--- src/rtl/music_pkg.sv ---
`default_nettype none
// +----------------------------------------------------------------------+
// | music_pkg                                                            |
// | Shared state encoding and note-record constants for the ROM player.  |
// | Revision: 1.0                                                        |
// +----------------------------------------------------------------------+
package music_pkg;

  typedef enum logic [2:0] {
    ST_IDLE   = 3'd0,
    ST_REQ_P  = 3'd1,
    ST_WAIT_P = 3'd2,
    ST_REQ_D  = 3'd3,
    ST_WAIT_D = 3'd4,
    ST_PLAY   = 3'd5,
    ST_DONE   = 3'd6
  } state_e;

  localparam logic [11:0] END_MARK    = 12'hFFF;
  localparam logic [11:0] REST_PERIOD = 12'h000;
  localparam logic [11:0] SKIP_DUR    = 12'h000;

  // A record is two consecutive words: half-period, then duration.
  localparam int unsigned PERIOD_OFS = 0;
  localparam int unsigned DUR_OFS    = 1;
  localparam int unsigned REC_WORDS  = 2;

endpackage
`default_nettype wire

--- src/rtl/music_rom_player_if.sv ---
`default_nettype none
// +----------------------------------------------------------------------+
// | music_rom_player_if                                                  |
// | Control, ROM read port and pad outputs of the note sequencer.        |
// | Revision: 1.0                                                        |
// +----------------------------------------------------------------------+
interface music_rom_player_if #(
  parameter int ADDR_WIDTH = 8,
  parameter int DATA_WIDTH = 12
);

  logic                  start_i;
  logic                  stop_i;
  logic                  loop_i;
  logic [ADDR_WIDTH-1:0] rom_addr_o;
  logic [DATA_WIDTH-1:0] rom_data_i;
  logic                  buzzer_o;
  logic                  busy_o;
  logic                  done_o;

  modport slave (
    input  start_i,
    input  stop_i,
    input  loop_i,
    input  rom_data_i,
    output rom_addr_o,
    output buzzer_o,
    output busy_o,
    output done_o
  );

  modport master (
    output start_i,
    output stop_i,
    output loop_i,
    output rom_data_i,
    input  rom_addr_o,
    input  buzzer_o,
    input  busy_o,
    input  done_o
  );

endinterface
`default_nettype wire

--- src/rtl/music_tone_gen.sv ---
`default_nettype none
// +----------------------------------------------------------------------+
// | music_tone_gen                                                       |
// | Tick prescaler, half-period square wave and note length countdown.   |
// | Revision: 1.0                                                        |
// +----------------------------------------------------------------------+
module music_tone_gen
  import music_pkg::*;
#(
  parameter int TICK_DIV = 50,
  parameter int BEAT_DIV = 10000
) (
  input  wire logic        clk,
  input  wire logic        rst,
  input  wire logic        en,
  input  wire logic        clr,
  input  wire logic [11:0] period,
  input  wire logic [11:0] dur,
  output logic             wave,
  output logic             note_end
);

  localparam int PRESC_W = (TICK_DIV > 1) ? $clog2(TICK_DIV) : 1;
  localparam int BEAT_W  = (BEAT_DIV > 1) ? $clog2(BEAT_DIV) : 1;
  localparam logic [PRESC_W-1:0] PRESC_LAST = PRESC_W'(TICK_DIV - 1);
  localparam logic [BEAT_W-1:0]  BEAT_LAST  = BEAT_W'(BEAT_DIV - 1);

  logic [PRESC_W-1:0] presc_q, presc_d;
  logic [11:0]        half_q, half_d;
  logic [BEAT_W-1:0]  beat_q, beat_d;
  logic [11:0]        dcnt_q, dcnt_d;
  logic               wave_q, wave_d;
  logic               tick;
  logic               beat_wrap;
  logic               half_wrap;

  assign tick      = en && (presc_q == PRESC_LAST);
  assign beat_wrap = (beat_q == BEAT_LAST);
  assign half_wrap = (half_q == (period - 12'd1));
  // Kept apart from the next-state logic: clr is derived from note_end upstream.
  assign note_end  = tick && beat_wrap && (dcnt_q == (dur - 12'd1));
  assign wave      = wave_q;

  always_comb begin
    presc_d = presc_q;
    half_d  = half_q;
    beat_d  = beat_q;
    dcnt_d  = dcnt_q;
    wave_d  = wave_q;
    if (clr) begin
      presc_d = '0;
      half_d  = '0;
      beat_d  = '0;
      dcnt_d  = '0;
      wave_d  = 1'b0;
    end else if (en) begin
      presc_d = tick ? '0 : presc_q + 1'b1;
      if (tick) begin
        if (period != REST_PERIOD) begin
          if (half_wrap) begin
            half_d = '0;
            wave_d = ~wave_q;
          end else begin
            half_d = half_q + 12'd1;
          end
        end
        if (beat_wrap) begin
          beat_d = '0;
          dcnt_d = dcnt_q + 12'd1;
        end else begin
          beat_d = beat_q + 1'b1;
        end
      end
    end
  end

  always_ff @(posedge clk) begin
    if (rst) begin
      presc_q <= '0;
      half_q  <= '0;
      beat_q  <= '0;
      dcnt_q  <= '0;
      wave_q  <= 1'b0;
    end else begin
      presc_q <= presc_d;
      half_q  <= half_d;
      beat_q  <= beat_d;
      dcnt_q  <= dcnt_d;
      wave_q  <= wave_d;
    end
  end

endmodule
`default_nettype wire

--- src/rtl/music_rom_player.sv ---
`default_nettype none
// +----------------------------------------------------------------------+
// | music_rom_player                                                     |
// | Fetches two-word note records from a 1-cycle ROM and plays them.     |
// | Revision: 1.0                                                        |
// +----------------------------------------------------------------------+
module music_rom_player
  import music_pkg::*;
#(
  parameter int ADDR_WIDTH = 8,
  parameter int DATA_WIDTH = 12,
  parameter int TICK_DIV   = 50,
  parameter int BEAT_DIV   = 10000
) (
  input wire logic            clk,
  input wire logic            rst,
  music_rom_player_if.slave   bus
);

  state_e                state_q, state_d;
  logic [ADDR_WIDTH-1:0] addr_q, addr_d;
  logic [DATA_WIDTH-1:0] period_q, period_d;
  logic [DATA_WIDTH-1:0] dur_q, dur_d;
  logic                  tone_en;
  logic                  tone_clr;
  logic                  note_end;
  logic                  wave;

  always_comb begin
    state_d  = state_q;
    addr_d   = addr_q;
    period_d = period_q;
    dur_d    = dur_q;
    case (state_q)
      ST_IDLE: begin
        if (bus.start_i) begin
          addr_d  = ADDR_WIDTH'(PERIOD_OFS);
          state_d = ST_REQ_P;
        end
      end
      ST_REQ_P: state_d = ST_WAIT_P;
      ST_WAIT_P: begin
        period_d = bus.rom_data_i;
        if (bus.rom_data_i == END_MARK) begin
          if (bus.loop_i) begin
            addr_d  = ADDR_WIDTH'(PERIOD_OFS);
            state_d = ST_REQ_P;
          end else begin
            state_d = ST_DONE;
          end
        end else begin
          addr_d  = addr_q + ADDR_WIDTH'(DUR_OFS - PERIOD_OFS);
          state_d = ST_REQ_D;
        end
      end
      ST_REQ_D: state_d = ST_WAIT_D;
      ST_WAIT_D: begin
        dur_d   = bus.rom_data_i;
        addr_d  = addr_q + ADDR_WIDTH'(REC_WORDS - DUR_OFS);
        state_d = (bus.rom_data_i == SKIP_DUR) ? ST_REQ_P : ST_PLAY;
      end
      ST_PLAY: begin
        if (note_end) begin
          state_d = ST_REQ_P;
        end
      end
      ST_DONE: state_d = ST_IDLE;
      default: state_d = ST_IDLE;
    endcase
    // Abort beats every other request, including a simultaneous start.
    if (bus.stop_i) begin
      state_d = ST_IDLE;
      addr_d  = '0;
    end
  end

  always_ff @(posedge clk) begin
    if (rst) begin
      state_q  <= ST_IDLE;
      addr_q   <= '0;
      period_q <= '0;
      dur_q    <= '0;
    end else begin
      state_q  <= state_d;
      addr_q   <= addr_d;
      period_q <= period_d;
      dur_q    <= dur_d;
    end
  end

  // Clearing on the way out of PLAY silences the pad on the same edge.
  assign tone_en  = (state_q == ST_PLAY);
  assign tone_clr = (state_d != ST_PLAY);

  music_tone_gen #(
    .TICK_DIV (TICK_DIV),
    .BEAT_DIV (BEAT_DIV)
  ) u_tone_gen (
    .clk      (clk),
    .rst      (rst),
    .en       (tone_en),
    .clr      (tone_clr),
    .period   (period_q),
    .dur      (dur_q),
    .wave     (wave),
    .note_end (note_end)
  );

  assign bus.rom_addr_o = addr_q;
  assign bus.buzzer_o   = wave;
  assign bus.busy_o     = (state_q != ST_IDLE);
  assign bus.done_o     = (state_q == ST_DONE);

endmodule
`default_nettype wire
--- src/flat_wrapper.sv ---
// flat-port wrapper written by rule: the top's interface ports become plain ports
module music_rom_player_flat import music_pkg::*;
#(
  parameter int ADDR_WIDTH = 8,
  parameter int DATA_WIDTH = 12,
  parameter int TICK_DIV   = 50,
  parameter int BEAT_DIV   = 10000
)
  (clk, rst, bus_start_i, bus_stop_i, bus_loop_i, bus_rom_data_i, bus_rom_addr_o, bus_buzzer_o, bus_busy_o, bus_done_o);
  music_rom_player_if #(.ADDR_WIDTH(ADDR_WIDTH), .DATA_WIDTH(DATA_WIDTH)) bus_i ();
  input wire logic clk;
  input wire logic rst;
  input wire logic [$bits(bus_i.start_i)-1:0] bus_start_i;
  input wire logic [$bits(bus_i.stop_i)-1:0] bus_stop_i;
  input wire logic [$bits(bus_i.loop_i)-1:0] bus_loop_i;
  input wire logic [$bits(bus_i.rom_data_i)-1:0] bus_rom_data_i;
  output wire logic [$bits(bus_i.rom_addr_o)-1:0] bus_rom_addr_o;
  output wire logic [$bits(bus_i.buzzer_o)-1:0] bus_buzzer_o;
  output wire logic [$bits(bus_i.busy_o)-1:0] bus_busy_o;
  output wire logic [$bits(bus_i.done_o)-1:0] bus_done_o;
  assign bus_i.start_i = bus_start_i;
  assign bus_i.stop_i = bus_stop_i;
  assign bus_i.loop_i = bus_loop_i;
  assign bus_i.rom_data_i = bus_rom_data_i;
  assign bus_rom_addr_o = bus_i.rom_addr_o;
  assign bus_buzzer_o = bus_i.buzzer_o;
  assign bus_busy_o = bus_i.busy_o;
  assign bus_done_o = bus_i.done_o;
  music_rom_player #(.ADDR_WIDTH(ADDR_WIDTH), .DATA_WIDTH(DATA_WIDTH), .TICK_DIV(TICK_DIV), .BEAT_DIV(BEAT_DIV)) u_core (.clk(clk), .rst(rst), .bus(bus_i));
endmodule
--- config.mk ---
export PLATFORM = asap7
export DESIGN_NAME = music_rom_player_flat
export DESIGN_NICKNAME = d
export VERILOG_FILES = /design/src/rtl/music_pkg.sv /design/src/rtl/music_rom_player_if.sv /design/src/rtl/music_tone_gen.sv /design/src/rtl/music_rom_player.sv /design/src/flat_wrapper.sv
export SDC_FILE = /design/constraint.sdc
export NUM_CORES = 1
export LEC_CHECK = 0
export BUFFER_PORTS_ARGS = -buffer_cell BUFx2_ASAP7_75t_R
export CAP_MARGIN = 20
export CORE_MARGIN = 2.5
export CORE_UTILIZATION = 55
export CORNER = BC
export DETAILED_ROUTE_END_ITERATION = 10
export HOLD_SLACK_MARGIN = 8.0
export PLACE_DENSITY_LB_ADDON = 0.05
export RECOVER_POWER = 100
export SYNTH_ARGS = -nofsm -noshare
export SYNTH_HDL_FRONTEND = slang
export SYNTH_SLANG_ARGS = --single-unit
--- constraint.sdc ---
# times in ps, capacitances in fF
create_clock -name clk -period 320 [get_ports clk]
set_clock_uncertainty 15 [all_clocks]
set_input_delay 48 -clock clk [delete_from_list [all_inputs] [get_ports clk]]
set_output_delay 48 -clock clk [all_outputs]
set_load 1 [all_outputs]
### Word-level counts from Yosys, hierarchy flattened

Cells that the tools add are included.

* bits in registers: 80
* input bits: 17
* output and inout bits: 11

* add/sub/neg operators: 7
* equality and inequality tests: 14
* multiplexer cells: 14
* bitwise operators: 1
* reductions and logical operators: 15

Operators by type and width (count)
* $add A12 B1 Y12 const B: 2
* $eq A12 B12 Y1: 2
* $mux W8: 3
* $pmux W8 S3: 1
* $sub A12 B1 Y12 const B: 2
* $mux W3: 6
* $pmux W3 S6: 1
* $add A14 B1 Y14 const B: 1
* $eq A14 B14 Y1 const B: 1
* $mux W14: 1
* $eq A12 B12 Y1 const B: 1
* $logic_not A12 Y1: 1
* $mux W12: 1
* $reduce_bool A12 Y1: 1
* $eq A3 B3 Y1 const B: 3
* $reduce_and A3 Y1: 3
* $add A8 B1 Y8 const B: 1
* $add A6 B1 Y6 const B: 1
* $eq A3 B2 Y1 const B: 2
* $eq A6 B6 Y1 const B: 1
* $mux W6: 1
* $ne A3 B3 Y1 const B: 2
* $reduce_bool A3 Y1: 2
* $reduce_and A4 Y1: 1
* 7 further kinds: 10

### Longest topological paths before layout

Gate-level depths: netlist of the first run.

* depth after elaboration: 9
* gate-level depth with buffers: 10
* depth with buffers taken out: 7

### Cells and area by module

From an unflattened synthesis of the first run, not the netlist that was laid out.

* cells, all modules: 518
* area total of the unflattened synthesis: 66.179 µm²

Modules (own cells, without submodules)
* music_tone_gen: times used 1, cells each 322, area an instance 41.801 µm², seq. area each 13.122 µm²
* music_rom_player: times used 1, cells each 196, area an instance 24.378 µm², seq. area each 10.206 µm²

### Worst setup path before layout of the first run

Ideal clock, no wire load.

* path kind: reg-to-reg
* start point: reg u_core.state_q[1]
* end point: reg u_core.u_tone_gen.dcnt_q[11]
* library setup time: 14.9 ps
* arrival time: 260.5 ps
* required time: 290.1 ps
* setup slack: 29.6 ps
* stages on the path, launching flop included: 10
* buffers on the path: 2
* period minus slack after synthesis: 290.4 ps
* cell sequence: DFFHQNx1 -> BUFx6f -> INVx3 -> OR4x1 -> BUFx6f -> OR4x1 -> OR4x1 -> OR5x1 -> XOR2x2 -> AND2x4

* word-level cells in the longest chain between the ends: 9
* elaborated cells between the ends (all ways): 16
* classes of those cells: eq/ne: 6; mux: 4; reduce/logical: 6

Ends and longest elaborated chain
* start: declaration: RTL line music_rom_player.sv:20 `state_e state_q, state_d;`
* start signal: assignment: RTL line music_rom_player.sv:84 `state_q <= state_d;`
* $eq A3 B3 Y1: RTL line music_rom_player.sv:34, music_rom_player.sv:92
* $logic_and A1 B1 Y1: RTL line music_tone_gen.sv:37 `assign tick = en && (presc_q == PRESC_LAST);`
* $logic_and A1 B1 Y1 (2 in series): RTL line music_tone_gen.sv:41 `assign note_end = tick && beat_wrap && (dcnt_q == (dur - 12'd1));`
* $mux W3: RTL line music_rom_player.sv:63 `if (note_end) begin`
* $pmux W3 S6: RTL line music_rom_player.sv:34 `case (state_q)`
* $mux W3: RTL line music_rom_player.sv:71 `if (bus.stop_i) begin`
* $ne A3 B3 Y1: RTL line music_rom_player.sv:93 `assign tone_clr = (state_d != ST_PLAY);`
* $reduce_or A2 Y1 (no source line)
* end signal: assignment: RTL line music_tone_gen.sv:88 `dcnt_q <= dcnt_d;`
* end: declaration: RTL line music_tone_gen.sv:31 `logic [11:0] dcnt_q, dcnt_d;`

Several ways; a longest one is shown, not always the timed one.
A chain may end at the register's enable or synchronous reset.

### Worst setup path after layout of the first run

* start point: reg u_core.state_q[1]
* end point: reg u_core.u_tone_gen.beat_q[12]

* word-level cells in the longest chain between the ends: 9
* elaborated cells between the ends (all ways): 16
* classes of those cells: eq/ne: 6; mux: 4; reduce/logical: 6

Ends and longest elaborated chain
* $eq A3 B3 Y1: RTL line music_rom_player.sv:34, music_rom_player.sv:92
* $logic_and A1 B1 Y1: RTL line music_tone_gen.sv:37
* $logic_and A1 B1 Y1 (2 in series): RTL line music_tone_gen.sv:41
* $mux W3: RTL line music_rom_player.sv:63
* $pmux W3 S6: RTL line music_rom_player.sv:34
* $mux W3: RTL line music_rom_player.sv:71
* $ne A3 B3 Y1: RTL line music_rom_player.sv:93
* $reduce_or A2 Y1 (no source line)
* end signal: assignment: RTL line music_tone_gen.sv:87 `beat_q <= beat_d;`
* end: declaration: RTL line music_tone_gen.sv:30 `logic [BEAT_W-1:0] beat_q, beat_d;`

Several ways; a longest one is shown, not always the timed one.

==> summary.md, run 1 <==
| Metric | Value |
|---|---|
| Synth area leaders | `DFFHQNx1, XNOR2x2, NAND2x1` |
| Ys flop type | `DFFHQNx1` |
| Critical Path Sink | `u_core.u_tone_gen.beat_q[12]` |
| F_max | `about 3400 MHz` |
| Setup TNS | `0 ps` |
| HP Class | `in -> reg` |
| Core Area | `~110 sq um` |
| Final setup viols | `0` |
| DR iter-0 viols | `109` |
| WP data arrival | `~320 ps` |
| Global-route wire length before repair | `about 1900 microns` |
| GR Overflow Total | `0` |
| Commonest non-fill, non-tap cell in the layout | `DFFHQNx1` |
| Ant diodes | `0` |
| Placer Congestion | `between 0.5 and 0.6` |
| Slew headroom | `0.529` |
| Detail Route M4 WL | `roughly 80 microns` |
| Crit path launch | `u_core.state_q[1]` |
| Outcome | `complete, no violations` |
| Die span in y | `15.9 microns` |
| Ports | `28` |
| Asr flop ratio synth | `0` |
| Final period utilization | `0.929` |
| CP Max Fanout | `9` |
| Synth Net Count | `between 500 and 600` |
| Mapped Cells | `486` |
| Worst Path Required | `347 ps` |
| Netlist cell types | `37` |
| Max-cap check violation count | `0` |
| Register-to-Register Path Depth | `8` |
| Synth Cell Area | `65.5 sq um` |
| Cts bufs inserted | `9` |
| # rows | `39` |
| H-tree depth | `3` |
| Worst-path clk slew | `about 19 ps` |
| M2 Routed Length | `approximately 500 microns` |
| Fin. max-slew vios | `0` |
| Final wirelength | `between 1000 and 1500 microns` |
| Post-synth top area share | `0.356` |
| Yosys warning count | `1` |
| Post_cts resized | `0` |
| Unrepaired setup endpoints after global routing | `no` |
| R2R Setup Slk | `between 20 and 25 ps` |
| Area Growth Syn to Fin | `9.08%` |
| Cell taking the most area after synthesis | `DFFHQNx1` |
| Commonest non-fill, non-tap cells in the layout | `DFFHQNx1, BUFx2, NAND2x1` |
| Post-DP HPWL | `slightly below 900 microns` |
| Initial Util | `0.573` |
| Crit. End Element | `register` |
| Share of cells above drive strength 1 | `0.366` |
| Vias per cell | `7.05` |
| Vias in the first global route | `~4.0k` |
| M3 wire length | `between 500 and 600 microns` |
| Detailed-route via count | `between 4k and 5k` |
| Root buffer cell | `BUFx4` |
| Worst reg2reg path startpoint | `u_core.state_q[1]` |
| DRC Markers | `0` |
| Worst r2r dst | `u_core.u_tone_gen.beat_q[12]` |
| Routed WL per cell | `between 1.5 and 2 microns` |
| Pwr dens | `between 9000 and 10,000 nW/um^2` |
| Maximum root-to-sink buffer count | `2` |
| Leakage | `~0.046 uW` |
| CTS tree | `built` |
| Worst skew pair latency | `roughly 48 ps` |
| Post-layout min period | `just under 300 ps` |
| Peak supply drop | `5.00 mV` |
| Final total power | `693 uW` |
| Global Route Usage Sum | `0.0561` |
| Largest net degree at the start of global routing | `25` |
| CP Class | `reg -> reg` |
| CP Launch Type | `register` |
| Die area | `253 sq um` |
| Antenna viol nets, final | `0` |
| Clock sink count | `80` |
| Final hold vios | `0` |
| Avg Inst Size Synth | `approximately 0.13 sq um` |
| TritonRoute pass-1 iters | `3` |
| Seq cells post-synth | `80` |
| Sequential-to-total area share from yosys stat | `0.356` |
| Worst-margin pin slew | `151 ps` |
| Final #Nets | `between 500 and 600` |
| Port-buffer cells | `27` |
| Die X | `15.9 microns` |
how the worst min path moves through the flow:
stage,start,to,slack [ps],depth (start not counted)
after floorplan,u_core.u_tone_gen.presc_q[0],u_core.u_tone_gen.presc_q[0],29,2
after global placement,u_core.u_tone_gen.presc_q[0],u_core.u_tone_gen.presc_q[0],31,2
after detailed placement,u_core.u_tone_gen.presc_q[0],u_core.u_tone_gen.presc_q[0],31,2
after CTS,rst,u_core.bus.rom_addr_o[0],9,3
after global routing,rst,u_core.state_q[1],11,3
final,rst,u_core.bus.rom_addr_o[0],11,3
kinds of logic (layout without fill, tap and decap cells):
| group | Yosys count | count (layout) | share of synthesized area |
|---|---|---|---|
| AND/OR/NAND/NOR | 216 | 216 | 0.313 |
| XOR/XNOR | 53 | 53 | 0.130 |
| AO/OA/AOI/OAI | 77 | 77 | 0.144 |
| buffers and inverters | 60 | 104 | 0.0572 |
| flip-flops | 80 | 80 | 0.356 |
layer usage:
metal	share of wire	global-route usage	vias up
M7	0	0	-
M6	0	0	0
M5	0.021	0.0171	0
M4	0.069	0.0189	19
M3	0.47	0.105	141
M2	0.43	0.132	2341
M1	-	-	1785
cell type report:
cell class	count	area, sq um
fillers	618	42.9
multi-input cells	346	38.4
flip-flops and latches	80	23.3
repair buffers	58	4.46
well taps	78	2.27
clock buffers	12	1.34
inverters	30	1.31
clock inverters	4	0.321
synth_stat cells, types with 2 or more instances:
library cell  instances
AND2x2               14
AND3x1               41
AND4x1               16
AND5x1                4
AO211x2               2
AO21x1                3
AOI211x1              2
AOI21x1               9
BUFx2                25
BUFx3                 2
BUFx6f                2
DFFHQNx1             80
INVx1                29
NAND2x1              45
NAND3x1               5
NOR2x1               22
NOR3x1                2
OA211x2              28
OA21x2                7
OAI21x1              21
OR2x2                11
OR3x1                22
OR4x1                17
OR5x1                13
XNOR2x2              29
XOR2x2               24
where the power goes:
part | total (uW) | internal [uW] | switching [uW]
Combinational | 69.8 | 39.9 | 29.9
Clock | 240 | 107 | 133
Sequential | 383 | 379 | 3.74
Total | 693 | 526 | 167
sequential cells by signal (all words and copies together), names as in the netlist:
name                       cells
u_core.bus.rom_addr_o          8
u_core.dur_q                  12
u_core.period_q               12
u_core.state_q                 3
u_core.u_tone_gen.beat_q      14
u_core.u_tone_gen.dcnt_q      12
u_core.u_tone_gen.half_q      12
u_core.u_tone_gen.presc_q      6
u_core.u_tone_gen.wave         1
metrics by stage:
| stage | hold slack, ps | instance area, sq um | util | cells | worst slack, ps |
|---|---|---|---|---|---|
| 2_1_floorplan | 29.1 | 65.5 | - | 486 | 29.6 |
| 3_3_place_gp | 30.7 | 68.9 | 0.603 | 578 | 30.6 |
| 3_5_place_dp | 30.8 | 68.9 | 0.603 | 578 | 28.2 |
| 4_1_cts | 9.31 | 71.5 | 0.626 | 608 | 31.9 |
| 5_1_grt | 10.6 | 71.4 | 0.625 | 608 | 10.8 |
| 6_report | 10.7 | 71.4 | 0.625 | 608 | 22.6 |
worst max-delay path, cell delays in order, from the launching register on:
cell and delay, ps:
DFFHQNx1 41, INVx1 21, OR4x1 39, BUFx2 28, OR4x1 34, OR4x1 41, OR3x1 33, XNOR2x2 24
AND2x2 14
timing repair:
| item | 4_1_cts | 5_1_grt |
|---|---|---|
| endpoints found under the hold margin | 25 | 0 |
| hold buffers | 14 | 0 |
| setup endpoints to repair | 0 | 0 |
| setup buffers | 0 | 0 |
Note: power is estimated with default switching activity, not from simulation.
==> inputs of run 2 (changes only) <==
--- a/config.mk
+++ b/config.mk
@@ -5,6 +5,7 @@
 export SDC_FILE = /design/constraint.sdc
 export NUM_CORES = 1
 export LEC_CHECK = 0
+export ABC_AREA = 1
 export BUFFER_PORTS_ARGS = -buffer_cell BUFx2_ASAP7_75t_R
 export CAP_MARGIN = 20
 export CORE_MARGIN = 2.5
@@ -14,6 +15,7 @@
 export HOLD_SLACK_MARGIN = 8.0
 export PLACE_DENSITY_LB_ADDON = 0.05
 export RECOVER_POWER = 100
+export SLEW_MARGIN = 20
 export SYNTH_ARGS = -nofsm -noshare
 export SYNTH_HDL_FRONTEND = slang
 export SYNTH_SLANG_ARGS = --single-unit
==> run 2 against run 1 <==
Non-clock buffer count is 10 lower. Register-to-register slack worse by 6 ps. Maximum frequency is 1.8% lower. Sequential cell count stayed put. Cell area rose by 15%. Routed wire length increased by 11%. Sequential power about the same. Combinational power grew 38%. Critical path type unchanged. Critical endpoint is now u_core.u_tone_gen.beat_q[8]. Largest cell class unchanged. Largest power group unchanged.
==> summary.md, run 2 <==
| Metric | Value |
|---|---|
| Seq cells post-synth | `80` |
| Initial Util | `0.571` |
| Slowest-stage cell, CP | `DFFHQNx1` |
| Area taken by multi-input logic gates | `around 46 sq um` |
| Placer Congestion | `~0.53` |
| Commonest non-fill, non-tap cells in the layout | `INVx1, DFFHQNx1, NOR2x1` |
| Worst-margin pin slew | `between 100 and 150 ps` |
| Vias per cell | `approximately 6.5` |
| Max-cap check violation count | `0` |
| Crit path top cell by count | `NAND2x1` |
| Reg area | `around 23 sq um` |
| Clock Power Share | `0.390` |
| Sequential-to-total area share from yosys stat | `0.310` |
| Internal Power | `between 500 and 600 uW` |
| Post-Layout Cell Count | `between 700 and 800` |
| DRC Markers | `0` |
| GR Overflow Total | `0` |
| Avg Inst Size Synth | `about 0.12 sq um` |
| TritonRoute pass-1 iters | `4` |
| Asr flop ratio synth | `0` |
| Slew headroom | `0.646` |
| Post-DP HPWL | `~1000 microns` |
| Ant diodes | `0` |
| Net switching power | `~200 uW` |
| Hold path startpoint | `bus_loop_i` |
| Die X | `~17 microns` |
| M2 Use GR | `0.120` |
| Grt M3 use | `0.114` |
| Commonest non-fill, non-tap cell in the layout | `INVx1` |
| CP Max Fanout | `12` |
| Post-layout min period | `approximately 300 ps` |
| Switching share of power | `0.262` |
| Synth top cells by count | `INVx1, DFFHQNx1, NOR2x1` |
| Gr busiest metal | `M2` |
| Outcome | `complete, no violations` |
| Unrepaired setup endpoints after global routing | `no` |
| Routed WL per cell | `between 1.5 and 2 microns` |
| Crit path largest cell delay | `between 40 and 50 ps` |
| Fin. max-slew vios | `0` |
| Port-buffer cells | `27` |
| Synth Net Count | `638` |
| Final #Nets | `a little under 700` |
| CP Class | `reg -> reg` |
| Final Hold Slack | `12.1 ps` |
| Worst skew pair latency | `~50 ps` |
| Peak supply drop | `approximately 3.6 mV` |
| Post-synth top area share | `0.310` |
| Clock sink count | `80` |
| Largest Register | `u_core.u_tone_gen.beat_q` |
| Largest net degree at the start of global routing | `25` |
| Leakage | `0.0537 uW` |
| Pwr dens | `9560 nW/um^2` |
| Worst Path Required | `between 300 and 400 ps` |
| Most numerous cell in the Yosys netlist | `INVx1` |
| Sequential power share | `0.487` |
| Synth area leaders | `DFFHQNx1, XOR2x2, NOR2x1` |
| Die span in y | `16.7 microns` |
| Post-CTS Setup Bufs | `0` |
| Global Route Usage Sum | `0.0565` |
| Filler Cells Inserted | `about 700` |
| Antenna viol nets, final | `0` |
| Root buffer cell | `BUFx4` |
| Share of cells above drive strength 1 | `0.303` |
| Comb pwr share | `0.123` |
| Final period utilization | `0.947` |
| H-tree depth | `3` |
| Final hold vios | `0` |
| F_max | `about 3300 MHz` |
| Maximum root-to-sink buffer count | `2` |
| Crit path launch | `u_core.dur_q[1]` |
| Worst-path clk slew | `roughly 21 ps` |
| Die area | `roughly 280 sq um` |
| Global-route wire length before repair | `around 2100 microns` |
| Final wirelength | `1280 microns` |
| Max reg flops | `14` |
| Area Growth Syn to Fin | `9.06%` |
| WP data arrival | `roughly 330 ps` |
| Setup TNS | `0 ps` |
| Core Area | `~130 sq um` |
| Detailed-route via count | `roughly 4.9k` |
| Yosys warning count | `1` |
| Netlist cell types | `32` |
| Worst reg2reg path startpoint | `u_core.dur_q[1]` |
| Ports | `28` |
| # rows | `42` |
| Cell taking the most area after synthesis | `DFFHQNx1` |
| DR iter-0 viols | `85` |
| Crit. End Element | `register` |
| Cts bufs inserted | `9` |
| Cell breakdown of the critical path | `NAND2x1 -> NOR2x2 -> NAND2x1 -> NOR2x1 -> XOR2x2 -> XOR2x2 -> NAND3x1 -> OAI21x1 -> AOI21x1 -> BUFx3 -> NAND2x1 -> NOR2x1` |
| CTS tree | `built` |
| Synth Cell Area | `75.2 sq um` |
| Mapped Cells | `approximately 620` |
| Final setup viols | `0` |
| Ys flop type | `DFFHQNx1` |
| GR Util M4 | `0.0216` |
| Placed cells | `a little over 700` |
| Vias in the first global route | `roughly 4.7k` |
| CP Launch Type | `register` |
| HP Class | `in -> reg` |
[run 2: cell types whose count changed after synthesis, moves of 19 or more]
| cell | before | now |
|---|---|---|
| INVx1 | 29 | 88 |
| AO21x1 | 3 | 31 |
| OA211x2 | 28 | 9 |
| NOR2x1 | 22 | 72 |
| OR3x1 | 22 | 2 |
| NAND2x1 | 45 | 71 |
| XNOR2x2 | 29 | 1 |
| OA21x2 | 7 | 29 |
| XOR2x2 | 24 | 44 |
| AND2x2 | 14 | 36 |
[run 2: worst paths after layout]
path	endpoint	depth (start not counted)	slack (ps)
setup / recovery	u_core.u_tone_gen.beat_q[8]	12	17
hold / removal	u_core.state_q[0]	3	12
setup reg to reg	u_core.u_tone_gen.beat_q[8]	12	17
hold reg to reg	u_core.u_tone_gen.beat_q[2]	2	31
[run 2: logic make-up after synthesis]
group	synth area share
DFF	0.310
buffers and inverters	0.0696
xor gates and xnor gates	0.0960
AOI/OAI and AO/OA	0.144
and+or+nand+nor	0.380
[run 2: final cells by class]
cell class | count | area share
Multi-Input combinational cell | 436 | 0.567
Sequential cell | 80 | 0.285
Inverter | 90 | 0.0487
Timing Repair Buffer | 48 | 0.0432
Tap cell | 84 | 0.0299
Clock buffer | 11 | 0.0219
Clock inverter | 5 | 0.00480
[run 2: layer usage]
layer  wire length (microns)  up-vias
M1                         -     2086
M2                       518     2572
M3                       623      180
M4                        80       44
M5                        52        0
M6                         0        0
M7                         0        -
[run 2: metrics by stage]
step	total power (uW)	setup slack [ps]	util	cell area [sq um]
detailed placement	491	17.4	0.601	79.1
global route	803	0.954	0.623	82.0
floorplan	478	41.9	-	75.2
finish	784	17.0	0.623	82.0
global placement	490	24.9	0.601	79.1
CTS	790	16.4	0.624	82.2
[run 2: power by group through the flow]
stage | Clock (uW) | Sequential (uW) | Combinational (uW)
6_report | 306 | 381 | 96.2
5_1_grt | 321 | 381 | 101
4_1_cts | 311 | 382 | 97.5
3_5_place_dp | 0 | 397 | 94.1
3_3_place_gp | 0 | 397 | 93.2
2_1_floorplan | 0 | 397 | 81.2
[run 2: what timing repair did]
| action | 4_1_cts | 5_1_grt |
|---|---|---|
| endpoints found under the setup margin | 0 | 0 |
| hold endpoints to repair | 12 | 0 |
| hold buffers | 12 | 0 |
| resized for setup | 0 | 0 |
[run 2: critical path, delay by kind of cell, from the launching register on]
family	cells	cell delay, ps
AO/OA/AOI/OAI	2	34
XOR/XNOR	2	46
buffers and inverters	1	28
flip-flops	1	48
AND/OR/NAND/NOR	7	117
==> inputs of run 3 (changes only) <==
--- a/config.mk
+++ b/config.mk
@@ -9,12 +9,13 @@
 export BUFFER_PORTS_ARGS = -buffer_cell BUFx2_ASAP7_75t_R
 export CAP_MARGIN = 20
 export CORE_MARGIN = 2.5
-export CORE_UTILIZATION = 55
+export CORE_UTILIZATION = 60
 export CORNER = BC
 export DETAILED_ROUTE_END_ITERATION = 10
 export HOLD_SLACK_MARGIN = 8.0
 export PLACE_DENSITY_LB_ADDON = 0.05
 export RECOVER_POWER = 100
+export SETUP_SLACK_MARGIN = 5.0
 export SLEW_MARGIN = 20
 export SYNTH_ARGS = -nofsm -noshare
 export SYNTH_HDL_FRONTEND = slang
==> run 3 against run 2 <==
Combinational power about the same. Cell area up 0.12%. Utilization up 6.1 points. Critical path type unchanged.
==> summary.md, run 3 (synthesis results as in run 2) <==
| Metric | Value |
|---|---|
| Outcome | `complete, no violations` |
| CTS tree | `built` |
| Global Route Usage Sum | `0.0590` |
| Final hold vios | `0` |
| Root buffer cell | `BUFx4` |
| Vias in the first global route | `4,693` |
| H-tree depth | `3` |
| CP Launch Type | `register` |
| Final period utilization | `0.940` |
| Vias per cell | `~6.6` |
| DRC Markers | `0` |
| TritonRoute pass-1 iters | `3` |
| Worst Path Required | `around 340 ps` |
| DR iter-0 viols | `76` |
| Worst-margin pin slew | `119 ps` |
| Global-route wire length before repair | `a little over 2000 microns` |
| Routed WL per cell | `1.68 microns` |
| F_max | `between 3000 and 4000 MHz` |
| Largest Register | `u_core.u_tone_gen.beat_q` |
| Commonest non-fill, non-tap cell in the layout | `INVx1` |
| HP Class | `in -> reg` |
| CP Class | `reg -> reg` |
| Commonest non-fill, non-tap cells in the layout | `INVx1, DFFHQNx1, NOR2x1` |
| Worst-path clk slew | `between 15 and 20 ps` |
| Die area | `approximately 260 sq um` |
| Maximum root-to-sink buffer count | `2` |
| Worst skew pair latency | `a little under 50 ps` |
| Post-CTS Setup Bufs | `0` |
| Area taken by multi-input logic gates | `roughly 46 sq um` |
| Port-buffer cells | `27` |
| Crit. End Element | `register` |
| Worst reg2reg path startpoint | `u_core.period_q[1]` |
| Worst r2r dst | `u_core.u_tone_gen.half_q[11]` |
| Die span in y | `about 16 microns` |
| Post_cts resized | `0` |
| Post-DP HPWL | `just over 1000 microns` |
| Placer Congestion | `0.540` |
| Fin. max-slew vios | `0` |
| Final total power | `approximately 810 uW` |
| Filler Cells Inserted | `about 640` |
| Detailed-route via count | `a little under 5k` |
| Ant diodes | `0` |
| Antenna viol nets, final | `0` |
| Final #Nets | `roughly 680` |
| Unrepaired setup endpoints after global routing | `no` |
| Final setup viols | `0` |
| M3 wire length | `approximately 630 microns` |
| Max-cap check violation count | `0` |
| Ports | `28` |
| M2 Routed Length | `~490 microns` |
| Reg area | `between 20 and 25 sq um` |
| # rows | `40` |
| GR Overflow Total | `0` |
| Initial Util | `0.626` |
| Post-layout min period | `~300 ps` |
| Register-to-Register Path Depth | `11` |
| Max layer used | `M5` |
| Worst hold path depth | `3` |
| WP data arrival | `322 ps` |
| Hold path endpoint | `u_core.state_q[0]` |
| Die X | `approximately 16 microns` |
| Area Growth Syn to Fin | `9.19%` |
| Largest net degree at the start of global routing | `25` |
| Clock sink count | `80` |
| Final wirelength | `approximately 1300 microns` |
| Cts bufs inserted | `9` |
| Max reg flops | `14` |
| R2R Setup Slk | `19 ps` |
| Pwr dens | `slightly below 10,000 nW/um^2` |
| Hold path startpoint | `bus_loop_i` |
| Share of cells above drive strength 1 | `0.302` |
| Core Area | `between 100 and 150 sq um` |
| Setup TNS | `0 ps` |
| Peak supply drop | `8.31 mV` |
| Detail Route M4 WL | `86 microns` |
| Slew headroom | `0.628` |
| Leakage | `~0.054 uW` |
| CP Max Fanout | `10` |
run 3: cell count changes in the layout (fill, tap and decap cells not counted):
cell    change
BUFx12      +2
INVx3       -2
INVx5       -1
run 3: per-stage QoR:
stage	utilization	hold slack [ps]	cell area, sq um	setup WS [ps]	std cells
after global placement	0.658	30.2	79.0	25.3	722
after detailed placement	0.658	30.8	79.0	19.3	722
after CTS	0.685	11.7	82.3	18.5	749
after floorplan	-	28.1	75.2	41.9	621
final	0.683	13.6	82.1	19.1	749
after global routing	0.683	9.93	82.1	5.37	749
run 3: layout make-up:
type | count | area share
tap | 80 | 0.0284
inverter | 90 | 0.0487
multi-input combinational | 436 | 0.566
timing repair buffer | 48 | 0.0432
sequential | 80 | 0.284
clock buffer | 13 | 0.0275
clock inverter | 2 | 0.00178
run 3: worst max-delay path: stages (launching register included):
cell,delay [ps]
DFFHQNx1,51
NAND2x2,19
NOR2x2,16
NAND3x1,22
NOR3x1,32
NAND3x1,31
AOI21x1,14
NOR2x1,16
NOR3x1,12
NAND2x1,20
NAND2x2,22
AOI21x1,15
run 3: how the worst max path moves through the flow:
stage                                    to          startpoint  cells after the start
2_1_floorplan  u_core.u_tone_gen.beat_q[10]   u_core.state_q[0]                     11
3_3_place_gp   u_core.u_tone_gen.beat_q[10]     u_core.dur_q[1]                     12
3_5_place_dp   u_core.u_tone_gen.beat_q[10]     u_core.dur_q[1]                     12
4_1_cts         u_core.u_tone_gen.beat_q[8]     u_core.dur_q[1]                     12
5_1_grt        u_core.u_tone_gen.half_q[11]  u_core.period_q[1]                     11
6_report       u_core.u_tone_gen.half_q[11]  u_core.period_q[1]                     11
run 3: repair_timing:
item / 4_1_cts / 5_1_grt
setup endpoints to repair: 0 / 0
hold buffers: 12 / 0
hold endpoints to repair: 12 / 0
run 3: power breakdown:
group	switching [uW]	internal, uW	leakage (uW)
sequential	3.21	379	0.0132
clock	135	195	0.00215
combinational	54.7	41.4	0.0386
run 3: layer usage:
metal / GRT usage / up-vias
M1: - / 2085
M2: 0.120 / 2643
M3: 0.122 / 154
M4: 0.0205 / 41
M5: 0.0232 / 0
M6: 0 / 0
M7: 0 / -
